### config.mk
export PLATFORM = asap7
export DESIGN_NAME = lvds_rx_deframer
export DESIGN_NICKNAME = d
export VERILOG_FILES = /design/src/rtl/lvds_rx_deframer.sv
export SDC_FILE = /design/constraint.sdc
export NUM_CORES = 1
export LEC_CHECK = 0
export ABC_AREA = 0
export BUFFER_PORTS_ARGS = -buffer_cell BUFx4_ASAP7_75t_R
export CAP_MARGIN = 15
export CORE_MARGIN = 1.5
export CORE_UTILIZATION = 25
export CORNER = WC
export DETAILED_ROUTE_END_ITERATION = 10
export GPL_TIMING_DRIVEN = 0
export PLACE_DENSITY = 0.4
export SETUP_SLACK_MARGIN = 20.0
export SLEW_MARGIN = 30
export SYNTH_ARGS = -nofsm -noshare
export SYNTH_HDL_FRONTEND = slang
export SYNTH_SLANG_ARGS = --single-unit
### constraint.sdc
# times in ps, capacitances in fF
create_clock -name clk_100m -period 750 [get_ports clk_100m]
set_input_delay 75 -clock clk_100m [delete_from_list [all_inputs] [get_ports clk_100m]]
set_output_delay 75 -clock clk_100m [all_outputs]
set_load 5 [all_outputs]
### src/rtl/lvds_rx_deframer.sv
// Receive deframer: hunts for the A/5 sync word in the recovered nibble stream,
// rebuilds length-prefixed payload bytes, checks the additive checksum and counts frames.
module lvds_rx_deframer #(
    parameter logic [15:0] MAX_LEN     = 16'd4096,
    parameter logic [7:0]  GAP_TIMEOUT = 8'd64
) (
    input  logic        clk_100m,
    input  logic        rst,
    input  logic [3:0]  din,
    input  logic        din_vld,
    output logic [7:0]  dout,
    output logic        dout_vld,
    output logic        dout_sof,
    output logic        dout_eof,
    output logic [15:0] dout_len,
    output logic        frame_ok,
    output logic        frame_err,
    output logic [31:0] cnt_frame_ok,
    output logic [31:0] cnt_frame_err
);

    typedef enum logic [2:0] {S_IDLE, S_SYNC2, S_LEN, S_PAY, S_CSUM} state_t;

    state_t      state_q, state_d;
    logic [7:0]  gap_q, gap_d;
    logic [1:0]  nib_q, nib_d;
    logic [11:0] len_sh_q, len_sh_d;
    logic [15:0] len_q, len_d;
    logic [15:0] idx_q, idx_d;
    logic [3:0]  hi_q, hi_d;
    logic [7:0]  sum_q, sum_d;
    logic [7:0]  dout_q, dout_d;
    logic        vld_q, vld_d;
    logic        sof_q, sof_d;
    logic        eof_q, eof_d;
    logic        ok_q, ok_d;
    logic        err_q, err_d;
    logic [31:0] cnt_ok_q, cnt_ok_d;
    logic [31:0] cnt_err_q, cnt_err_d;
    logic [15:0] len_new;
    logic [7:0]  byte_new;

    always_comb begin
        len_new  = {len_sh_q, din};
        byte_new = {hi_q, din};
        state_d  = state_q;
        nib_d    = nib_q;
        len_sh_d = len_sh_q;
        len_d    = len_q;
        idx_d    = idx_q;
        hi_d     = hi_q;
        sum_d    = sum_q;
        dout_d   = dout_q;
        vld_d    = 1'b0;
        sof_d    = 1'b0;
        eof_d    = 1'b0;
        ok_d     = 1'b0;
        err_d    = 1'b0;

        // Idle line time between frames is not a gap.
        if (state_q == S_IDLE || din_vld) gap_d = 8'd0;
        else                              gap_d = gap_q + 8'd1;

        if (din_vld) begin
            unique case (state_q)
                S_IDLE: begin
                    if (din == 4'hA) state_d = S_SYNC2;
                end
                S_SYNC2: begin
                    nib_d = 2'd0;
                    if (din == 4'h5)      state_d = S_LEN;
                    else if (din != 4'hA) state_d = S_IDLE;
                end
                S_LEN: begin
                    len_sh_d = len_new[11:0];
                    nib_d    = nib_q + 2'd1;
                    if (nib_q == 2'd3) begin
                        if (len_new == 16'd0 || len_new > MAX_LEN) begin
                            err_d   = 1'b1;
                            state_d = S_IDLE;
                        end else begin
                            len_d   = len_new;
                            sum_d   = 8'd0;
                            idx_d   = 16'd0;
                            nib_d   = 2'd0;
                            state_d = S_PAY;
                        end
                    end
                end
                S_PAY: begin
                    if (nib_q == 2'd0) begin
                        hi_d  = din;
                        nib_d = 2'd1;
                    end else begin
                        nib_d  = 2'd0;
                        dout_d = byte_new;
                        vld_d  = 1'b1;
                        sof_d  = (idx_q == 16'd0);
                        eof_d  = (idx_q == len_q - 16'd1);
                        sum_d  = sum_q + byte_new;
                        idx_d  = idx_q + 16'd1;
                        if (idx_q == len_q - 16'd1) state_d = S_CSUM;
                    end
                end
                S_CSUM: begin
                    if (nib_q == 2'd0) begin
                        hi_d  = din;
                        nib_d = 2'd1;
                    end else begin
                        nib_d   = 2'd0;
                        state_d = S_IDLE;
                        if (byte_new == sum_q) ok_d  = 1'b1;
                        else                   err_d = 1'b1;
                    end
                end
                default: state_d = S_IDLE;
            endcase
        end else if (state_q != S_IDLE && gap_d == GAP_TIMEOUT) begin
            // Truncated frame: no eof is issued, frame_err marks the loss.
            err_d   = 1'b1;
            gap_d   = 8'd0;
            state_d = S_IDLE;
        end

        cnt_ok_d  = cnt_ok_q + {31'd0, ok_d};
        cnt_err_d = cnt_err_q + {31'd0, err_d};
    end

    always_ff @(posedge clk_100m) begin
        if (rst) begin
            state_q   <= S_IDLE;
            gap_q     <= 8'd0;
            nib_q     <= 2'd0;
            len_sh_q  <= 12'd0;
            len_q     <= 16'd0;
            idx_q     <= 16'd0;
            hi_q      <= 4'd0;
            sum_q     <= 8'd0;
            dout_q    <= 8'd0;
            vld_q     <= 1'b0;
            sof_q     <= 1'b0;
            eof_q     <= 1'b0;
            ok_q      <= 1'b0;
            err_q     <= 1'b0;
            cnt_ok_q  <= 32'd0;
            cnt_err_q <= 32'd0;
        end else begin
            state_q   <= state_d;
            gap_q     <= gap_d;
            nib_q     <= nib_d;
            len_sh_q  <= len_sh_d;
            len_q     <= len_d;
            idx_q     <= idx_d;
            hi_q      <= hi_d;
            sum_q     <= sum_d;
            dout_q    <= dout_d;
            vld_q     <= vld_d;
            sof_q     <= sof_d;
            eof_q     <= eof_d;
            ok_q      <= ok_d;
            err_q     <= err_d;
            cnt_ok_q  <= cnt_ok_d;
            cnt_err_q <= cnt_err_d;
        end
    end

    assign dout          = dout_q;
    assign dout_vld      = vld_q;
    assign dout_sof      = sof_q;
    assign dout_eof      = eof_q;
    assign dout_len      = len_q;
    assign frame_ok      = ok_q;
    assign frame_err     = err_q;
    assign cnt_frame_ok  = cnt_ok_q;
    assign cnt_frame_err = cnt_err_q;

endmodule
; ---- Yosys cells after proc, flatten, opt, wreduce, memory -nomap -nowiden
; Cells that the tools add are included.
[word_totals]
regBits = 146
out_inout_bits = 93
elab_cells = 107
[classes]
addsub = 7
order_cmp = 1
n_eq_ne = 20
n_mux = 38
bitwise = 4
reduce_logical = 21
[ops]
columns = operator, count
row1 = $add 32x1->32, 2
row2 = $mux 16, 3
row3 = $mux 8, 6
row4 = $logic_not 16->1, 2
row5 = $pmux 16 s2, 1
row6 = $mux 3, 9
row7 = $add 16x1->16 const B, 1
row8 = $eq 16x16->1, 1
row9 = $gt 16x13->1 const B, 1
row10 = $pmux 8 s2, 1
row11 = $sub 16x1->16 const B, 1
row12 = $pmux 3 s5, 1
row13 = $mux 1, 12
row14 = $ne 3x3->1 const B, 4
row15 = $add 8x1->8 const B, 1
row16 = $add 8x8->8, 1
row17 = $eq 8x7->1 const B, 1
row18 = $eq 8x8->1, 1
row19 = $ne 4x4->1 const B, 2
row20 = $reduce_and 7->1, 1
row21 = $eq 3x2->1 const B, 2
row22 = $mux 2, 3
row23 = $ne 2x2->1 const B, 3
row24 = $pmux 2 s3, 1
row25 = other kinds (22), 30

; ---- Longest topological paths before layout
; Gate-level depths: netlist (run 1).
[logic_depth]
ltp_word = 8
depth_mapped = 14
mapped_depth_nobuf = 14

; ---- Worst setup path after synthesis (run 1)
; No wires, ideal clock.
[synth_path]
path_type = reg-to-reg
start = register cnt_ok_q[13], in the netlist cnt_frame_ok[13]
end = register cnt_ok_q[31], in the netlist cnt_frame_ok[31]
setup_time_ps = 29.9
t_arrival_ps = 591.4
required_ps = 720.1
slack_ps = 128.7
stages_incl_launch_ff = 8
path_buffers = 0
path_cell_list = DFFHQNx1 > OR5x2 > OR4x1 > OR3x1 > OR5x2 > OR5x1 > OA21x2 > NOR3x2
[synth_via]
elab_chain_len = 1
[synth_lines]
columns = item, line
row1 = from (decl), 38  ; logic [31:0] cnt_ok_q, cnt_ok_d;
row2 = from (signal assigned), 162  ; cnt_ok_q <= cnt_ok_d;
row3 = $add 32x1->32, 125  ; cnt_ok_d = cnt_ok_q + {31'd0, ok_d};
; Every way passes these cells.
; A chain may end at the register's enable or synchronous reset.

; ---- Worst setup path after layout (run 1)
; Same ends and word-level chain as after synthesis.

==> results of run 1 <==
## registers in the layout, summed over array words and instances (netlist names)
register / cells
dout: 8
sum_q: 8
cnt_frame_err: 32
hi_q: 4
dout_len: 16
nib_q: 2
idx_q: 16
frame_err: 1
dout_vld: 1
dout_sof: 1
cnt_frame_ok: 32
dout_eof: 1
state_q: 3
frame_ok: 1
gap_q: 8
len_sh_q: 12
## per-stage QoR
stage / cell area (µm²) / util (%) / instances
final: 144 / 29.9 / 1271
after global routing: 144 / 29.9 / 1271
after CTS: 144 / 29.9 / 1271
after detailed placement: 136 / 28.2 / 1238
after global placement: 136 / 28.2 / 1238
after floorplan: 121 / - / 980
## synth_stat cells, types with 6 or more instances
library cell,instances,share of area (%)
FAx1,6,1.0
OR3x1,57,4.1
DFFHQNx1,146,35
AND3x1,66,4.8
AND4x1,19,1.6
OA211x2,49,4.7
OR4x1,27,2.3
INVx1,142,5.1
BUFx2,91,5.5
OA21x2,39,3.3
NOR3x1,8,1.1
NOR2x1,25,1.8
OAI22x1,7,0.84
AOI21x1,26,2.5
OR2x2,27,2.0
AND2x2,40,2.9
AO21x1,32,2.3
XNOR2x2,45,6.0
NAND2x1,40,2.9
XOR2x2,15,2.0
OR5x1,10,0.96
OAI21x1,32,3.1
## area by class of cell
type	instances	area share, %
Buffer	92	4.72
Clock buffer	26	5.24
Clock inverter	6	0.396
Inverter	142	4.32
Multi-Input combinational cell	600	45.6
Sequential cell	146	29.6
Tap cell	162	3.29
Timing Repair Buffer	97	6.87
## metal layers
metal | GRT usage [%] | wire length (µm) | up-vias
M1 | - | - | 3489
M2 | 14.0 | 1370 | 4794
M3 | 10.7 | 1330 | 308
M4 | 1.86 | 166 | 70
M5 | 2.20 | 93 | 0
M6 | 0 | 0 | 0
M7 | 0 | 0 | -
## logic make-up after synthesis
| logic type | share of synthesized area [%] |
|---|---|
| simple gates | 26.0 |
| buf+inv | 10.7 |
| compound gates | 18.7 |
| flops | 35.2 |
| xor+xnor | 8.38 |
| fa+ha+maj | 1.01 |
## timing repair
| item | in CTS | in global routing |
|---|---|---|
| hold endpoints to repair | 1 | 0 |
| hold buffers | 1 | 0 |
| setup endpoints to repair | 0 | 0 |
| setup buffers | 0 | 0 |
## worst max-delay path: cells and delay by family (launching register included)
kind            cells  cell delay, ps
simple gates        6             466
compound gates      1              56
flops               1             104
## layout by cell type (no fill, tap or decap), types with 39 or more instances in the layout
cell / synthesis / routed
NAND2x1: 40 / 40
AND2x2: 40 / 40
OA21x2: 39 / 39
AND3x1: 66 / 66
INVx1: 142 / 142
DFFHQNx1: 146 / 146
OR3x1: 57 / 57
XNOR2x2: 45 / 45
BUFx2: 91 / 93
OA211x2: 49 / 49
BUFx4: 0 / 96
## worst min-delay path by stage
stage / slack [ps] / endpoint / startpoint
2_1_floorplan: 84 / cnt_frame_err[10]$_SDFF_PP0_ / cnt_frame_err[10]$_SDFF_PP0_
3_3_place_gp: 89 / cnt_frame_err[10]$_SDFF_PP0_ / cnt_frame_err[10]$_SDFF_PP0_
3_5_place_dp: 92 / cnt_frame_err[10]$_SDFF_PP0_ / cnt_frame_err[10]$_SDFF_PP0_
4_1_cts: 7 / sum_q[0]$_SDFFE_PP0P_ / din[0]
5_1_grt: 8 / sum_q[0]$_SDFFE_PP0P_ / din[0]
6_report: 15 / sum_q[0]$_SDFFE_PP0P_ / din[0]
## power breakdown
part,switching [mW],total (mW),internal [mW]
clock,0.0870,0.259,0.172
combinational,0.0103,0.0182,0.00610
sequential,0.000518,0.184,0.183
==> impl_metrics.ini, run 1 <==
[status]
run_status = complete, no violations

[drt]
wirelength_mm = 2.95
antenna_left = 0
firstDrtPassIters = 2
post_drt_wl_per_cell_um = 2.32
vias = 8661
via_per_inst = 6.81
drc = 0
drtIter0Drc = 150

[cells_and_area]
synthToLayoutAreaGrowth_pct = 18.8
multi_input_area_um2 = 65.5
fill_cells = 2249
drive_gt1_share_pct = 40.8
seq_area_um2 = 42.6
nNetsFinal = 1109
antenna_cells = 0

[cts]
cts_buffers = 17
cts_tree = built
cts_sinks = 146
clockBufferDepth = 2
insertion_delay_ps = 120
cts.clk_slew.worst_paths_ps = 20
htree_levels = 4
root_buffer = BUFx8
cts_resized = 0

[timing]
hold_viol = 0
whs_ps = 15.4
min_period_ps = 658
finalWorstSetupSlack_ps = 91.8
drv_slew = 0
setup_tns_ps = 0
worst_slew_pin_slew_ps = 146
skew_ps = 10.1
setup_viol = 0
finalCritPeriodShare_pct = 87.8
grt_setup_unrepaired = false
max_freq_mhz = 1520
relSlewSlack_pct = 54.4

[synth]
yosys_warnings = 1
syn-num-nets = 993
yosysSeqAreaShare_pct = 35.2
async_flop_share_pct = 0
netlist_instances = 980
yosysUniqueCellTypes = 36
synth-seq-cells = 146
netlist_area_um2 = 121
synth.avg_cell_area_um2 = 0.124
synth-main-ff-cell = DFFHQNx1

[die]
rows = 81
coreArea_um2 = 481
die-area_um2 = 625
die_y_um = 25.0
initial_core_util_pct = 25.2
die_w_um = 25.0
ios = 100

[placed_design]
port_buffers = 96
dp_hpwl_mm = 2.25
place.gp.congestion = 0.532
place_ws_ps = 61.4

[global_routing]
first_global_vias = 7877
grt_pass1_wl_mm = 4.44
overflow = 0
global_route.usage.total_pct = 5.84
grt_max_degree = 17

[worst_setup_path]
critPathKind = reg -> reg
cp-endpoint = cnt_frame_ok[31]$_SDFF_PP0_
r2r_start = cnt_frame_ok[13]$_SDFF_PP0_
crit_path_end_kind = flip-flop
r2r_slack_ps = 92
start_kind = flip-flop
path_common_cell = OR5x2
slowest_stage = OR5x1
cp_data_required_time_ps = 840
path_max_fanout = 6
cpPeakStageDelay_ps = 112
critPathLaunch = cnt_frame_ok[13]$_SDFF_PP0_
r2r_end = cnt_frame_ok[31]$_SDFF_PP0_
r2r_cells = 7
crit_chain = OR5x2, OR4x1, OR3x1, OR5x2, OR5x1, OA21x2, NOR3x2
critPathArrivalTime_ps = 748

[power_and_ir_drop]
powerDensity_nw_per_um2 = 3210
power_leakage_nw = 2310
peakVddDrop_mv = 2.01
finalPower_mw = 0.462

[hold_path]
min_path_cells = 4
min_path_type = in -> reg

[job]
max_cap_viol_count = 0
No activity file was read; power rests on OpenSTA's default activity.
==> inputs of run 2 (changes only) <==
CORE_UTILIZATION = 40   (was 25)
PLACE_DENSITY = 0.57   (was 0.4)
==> run 2 against run 1 <==
Compared with the run above: first-iteration DRC count increased by 26%; sequential power is essentially flat; critical path type unchanged; sequential share of layout area is 0.56 points higher; global-route usage rose by 1.7 points; critical endpoint unchanged; via count fell by 0.59%.
==> impl_metrics.ini, run 2 (synthesis results as in run 1) <==
[status]
run_status = complete, no violations

[drt]
wl_m2_mm = 1.11
dr_wl_m4_um = 165
firstDrtPassIters = 3
m3_length_mm = 1.21
antenna_left = 0
post_drt_wl_per_cell_um = 2.07
vias = 8610
via_per_inst = 6.98
wirelength_mm = 2.56
drc = 0
drtIter0Drc = 189

[cells_and_area]
final_cell_area_um2 = 141
antenna_cells = 0
final_common_cell = DFFHQNx1
final_cell_mix = 146 x DFFHQNx1, 142 x INVx1, 97 x BUFx4, 93 x BUFx2, 66 x AND3x1
nNetsFinal = 1109
drive_gt1_share_pct = 40.7
synthToLayoutAreaGrowth_pct = 16.6

[timing]
skew_ps = 9.17
setup_viol = 0
hold_viol = 0
worst_slew_pin_slew_ps = 137
grt_setup_unrepaired = false
drv_slew = 0
finalWorstSetupSlack_ps = 96.4
max_freq_mhz = 1530
relSlewSlack_pct = 57.3
min_period_ps = 654
setup_tns_ps = 0
whs_ps = 6.03
finalCritPeriodShare_pct = 87.2

[die]
die_w_um = 20.4
ios = 100
coreArea_um2 = 295
die_y_um = 20.4
initial_core_util_pct = 41.1
die-area_um2 = 416
rows = 63

[worst_setup_path]
crit_path_end_kind = flip-flop
critPathArrivalTime_ps = 753
critPathKind = reg -> reg
start_kind = flip-flop
cp_data_required_time_ps = 849
path_max_fanout = 6
r2r_start = cnt_frame_ok[13]$_SDFF_PP0_
critPathLaunch = cnt_frame_ok[13]$_SDFF_PP0_

[power_and_ir_drop]
finalPower_mw = 0.413
peakVddDrop_mv = 1.33
power_leakage_nw = 2280
powerDensity_nw_per_um2 = 2930

[cts]
cts.clk_slew.worst_paths_ps = 26
cts_setup_buffers = 0
cts_buffers = 17
root_buffer = BUFx4
insertion_delay_ps = 126
cts_sinks = 146
clockBufferDepth = 2
htree_levels = 4
cts_tree = built

[placed_design]
dp_hpwl_mm = 1.97
place.gp.congestion = 0.537
place_ws_ps = 64.8
placed_cell_area_um2 = 135
port_buffers = 96

[hold_path]
min_from = rst
min_path_type = in -> reg

[job]
max_cap_viol_count = 0

[global_routing]
first_global_vias = 7803
global_route.usage.total_pct = 7.53
grt_max_degree = 17
grt_pass1_wl_mm = 4.01
overflow = 0
run 2: cell count changes in the layout (fill, tap and decap cells not counted):
| cell | previous run | this run |
|---|---|---|
| BUFx4f | 2 | 0 |
| BUFx24 | 3 | 4 |
| BUFx8 | 1 | 0 |
| BUFx16f | 16 | 0 |
| BUFx4 | 96 | 97 |
| INVx3 | 2 | 1 |
| BUFx10 | 3 | 20 |
run 2: path summary, 6_finish.rpt:
check,to,slack [ps],cells after the start
max,cnt_frame_ok[31]$_SDFF_PP0_,96,7
min reg2reg,cnt_frame_err[10]$_SDFF_PP0_,92,1
min,dout_vld$_SDFF_PP0_,6,3
max reg2reg,cnt_frame_ok[31]$_SDFF_PP0_,96,7
run 2: worst max-delay path, cell delays in order, from the launching register on:
cell      delay, ps
DFFHQNx1        104
OR5x2           100
OR4x1            67
OR3x1            61
OR5x2           105
OR5x1           112
OA21x2           56
NOR3x2           19
run 2: through the flow:
step	util [%]	std cells
6_report	47.9	1234
5_1_grt	47.9	1234
4_1_cts	47.9	1234
3_5_place_dp	45.6	1202
3_3_place_gp	45.6	1202
2_1_floorplan	-	980
run 2: final cells by class:
type	count	area, µm²
Clock buffer	26	6.01
Fill cell	1524	154
Buffer	92	6.78
Sequential cell	146	42.6
Multi-Input combinational cell	600	65.5
Tap cell	126	3.67
Timing Repair Buffer	97	9.87
Inverter	142	6.21
Clock inverter	5	0.496
run 2: metal layers:
layer / track usage [%] / share of wire [%]
M7: 0 / 0
M3: 14.6 / 47
M2: 18.0 / 43
M5: 1.93 / 3.1
M4: 2.17 / 6.5
M6: 0 / 0
run 2: what timing repair did:
action / 4_1_cts / 5_1_grt
hold endpoints to repair: 2 / 0
hold buffers: 1 / 0
resized for setup: 0 / 0
run 2: where the power goes:
group	internal, mW	switching, mW
sequential	0.182	0.000529
combinational	0.00610	0.00994
clock	0.137	0.0752
==> inputs of run 3 (changes only) <==
CORE_UTILIZATION = 55   (was 40)
PLACE_DENSITY = 0.74   (was 0.57)
SLEW_MARGIN = 0   (was 30)
==> run 3 against run 2 <==
Compared with the run above: sequential power hardly changed; worst hold slack worse by 1.0 ps; combinational power hardly changed; sequential share of layout area is 0.26 points higher; cell count fell by 1.4%; critical path type unchanged; critical endpoint unchanged; largest cell class unchanged.
==> impl_metrics.ini, run 3 (synthesis results as in run 1) <==
[status]
run_status = complete, no violations

[worst_setup_path]
start_kind = flip-flop
critPathArrivalTime_ps = 753
crit_path_end_kind = flip-flop
path_max_fanout = 6
cp_data_required_time_ps = 847
r2r_slack_ps = 94
critPathKind = reg -> reg

[timing]
worst_slew_pin_slew_ps = 129
skew_ps = 9.43
finalCritPeriodShare_pct = 87.4
hold_viol = 0
max_freq_mhz = 1530
grt_setup_unrepaired = false
setup_viol = 0
setup_tns_ps = 0
relSlewSlack_pct = 59.6
min_period_ps = 656
drv_slew = 0

[power_and_ir_drop]
swShare_pct = 22.3
p_seq_share_pct = 48.1
switchingPower_mw = 0.0850
power_leakage_nw = 2250
peakVddDrop_mv = 1.90
intPower_mw = 0.294
powerDensity_nw_per_um2 = 2730
combPwrFrac_pct = 4.7
power_frac_clock_pct = 47.3

[drt]
via_per_inst = 7.16
antenna_left = 0
drc = 0
m3_length_mm = 1.15
drtIter0Drc = 269
routed.top_layer = M5
post_drt_wl_per_cell_um = 1.95
firstDrtPassIters = 4
vias = 8718
wirelength_mm = 2.37
dr_wl_m4_um = 197
wl_m2_um = 955

[placed_design]
place.gp.congestion = 0.569
port_buffers = 96
dp_hpwl_mm = 1.81
dp.cells = 1184

[cells_and_area]
fill_cells = 1155
final_util_pct = 64.8
fin_cells = 1217
final_common_cell = DFFHQNx1
drive_gt1_share_pct = 40.8
final_cell_mix = 146 x DFFHQNx1, 142 x INVx1, 97 x BUFx4, 96 x BUFx2, 66 x AND3x1
antenna_cells = 0
nNetsFinal = 1109
synthToLayoutAreaGrowth_pct = 15.6
multi_input_area_um2 = 65.5
seq_area_um2 = 42.6

[global_routing]
grt_pass1_wl_mm = 3.83
grt_max_degree = 17
first_global_vias = 7904
overflow = 0
global_route.usage.total_pct = 9.02

[hold_path]
min_path_type = in -> reg

[cts]
insertion_delay_ps = 126
htree_levels = 4
cts.clk_slew.worst_paths_ps = 25
cts_tree = built
cts_resized = 0
clockBufferDepth = 2
cts_buffers = 17
root_buffer = BUFx4
cts_sinks = 146

[die]
ios = 100
die_w_um = 17.8
die-area_um2 = 318
initial_core_util_pct = 56.1
die_y_um = 17.8
rows = 54
coreArea_um2 = 216

[job]
max_cap_viol_count = 0
[run 3: cell count changes in the layout (fill, tap and decap cells not counted)]
| cell | delta |
|---|---|
| BUFx10 | -1 |
| BUFx2 | +3 |
| BUFx24 | -3 |
| CKINVDCx5p33 | +2 |
| INVx5 | +1 |
| INVx6 | -1 |
[run 3: metrics by stage]
stage | instance area [µm²] | setup WS (ps) | hold slack (ps) | power [mW]
6_report | 140 | 94.3 | 4.99 | 0.381
5_1_grt | 140 | 81.1 | 0.287 | 0.390
4_1_cts | 140 | 95.4 | 2.01 | 0.383
3_5_place_dp | 134 | 68.6 | 88.8 | 0.207
3_3_place_gp | 134 | 69.0 | 88.1 | 0.207
2_1_floorplan | 121 | 129 | 83.6 | 0.204
[run 3: layout make-up]
class / count / share of cell area [%]
Clock inverter: 7 / 0.803
Clock buffer: 25 / 3.37
Timing Repair Buffer: 97 / 7.06
Sequential cell: 146 / 30.4
Inverter: 142 / 4.44
Multi-Input combinational cell: 600 / 46.8
Buffer: 92 / 4.85
Tap cell: 108 / 2.25
[run 3: final timing paths]
check | startpoint | endpoint | cells after the start
max | cnt_frame_ok[13]$_SDFF_PP0_ | cnt_frame_ok[31]$_SDFF_PP0_ | 7
min | din[0] | sum_q[0]$_SDFFE_PP0P_ | 4
max reg2reg | cnt_frame_ok[13]$_SDFF_PP0_ | cnt_frame_ok[31]$_SDFF_PP0_ | 7
min reg2reg | cnt_frame_err[10]$_SDFF_PP0_ | cnt_frame_err[10]$_SDFF_PP0_ | 1
[run 3: worst max-delay path, stage by stage, from the launching register on]
cell and delay, ps:
DFFHQNx1 106, OR5x2 100, OR4x1 68, OR3x1 61, OR5x2 105, OR5x1 110, OA21x2 56, NOR3x2 19
[run 3: repair_timing]
item                                    CTS  global route
endpoints found under the setup margin    0             0
hold endpoints to repair                  1             0
setup buffers                             0             0
hold buffers                              1             0
[run 3: power by group through the flow]
stage / Clock (mW) / Combinational, mW / Sequential, mW
final: 0.180 / 0.0177 / 0.183
after global routing: 0.188 / 0.0185 / 0.183
after CTS: 0.182 / 0.0177 / 0.183
after detailed placement: 0 / 0.0176 / 0.190
after global placement: 0 / 0.0175 / 0.190
after floorplan: 0 / 0.0140 / 0.190
[run 3: routing by layer]
layer / global-route usage, % / up-vias
M4: 2.79 / 79
M3: 18.1 / 435
M7: 0 / -
M1: - / 3489
M6: 0 / 0
M5: 2.11 / 0
M2: 20.9 / 4715
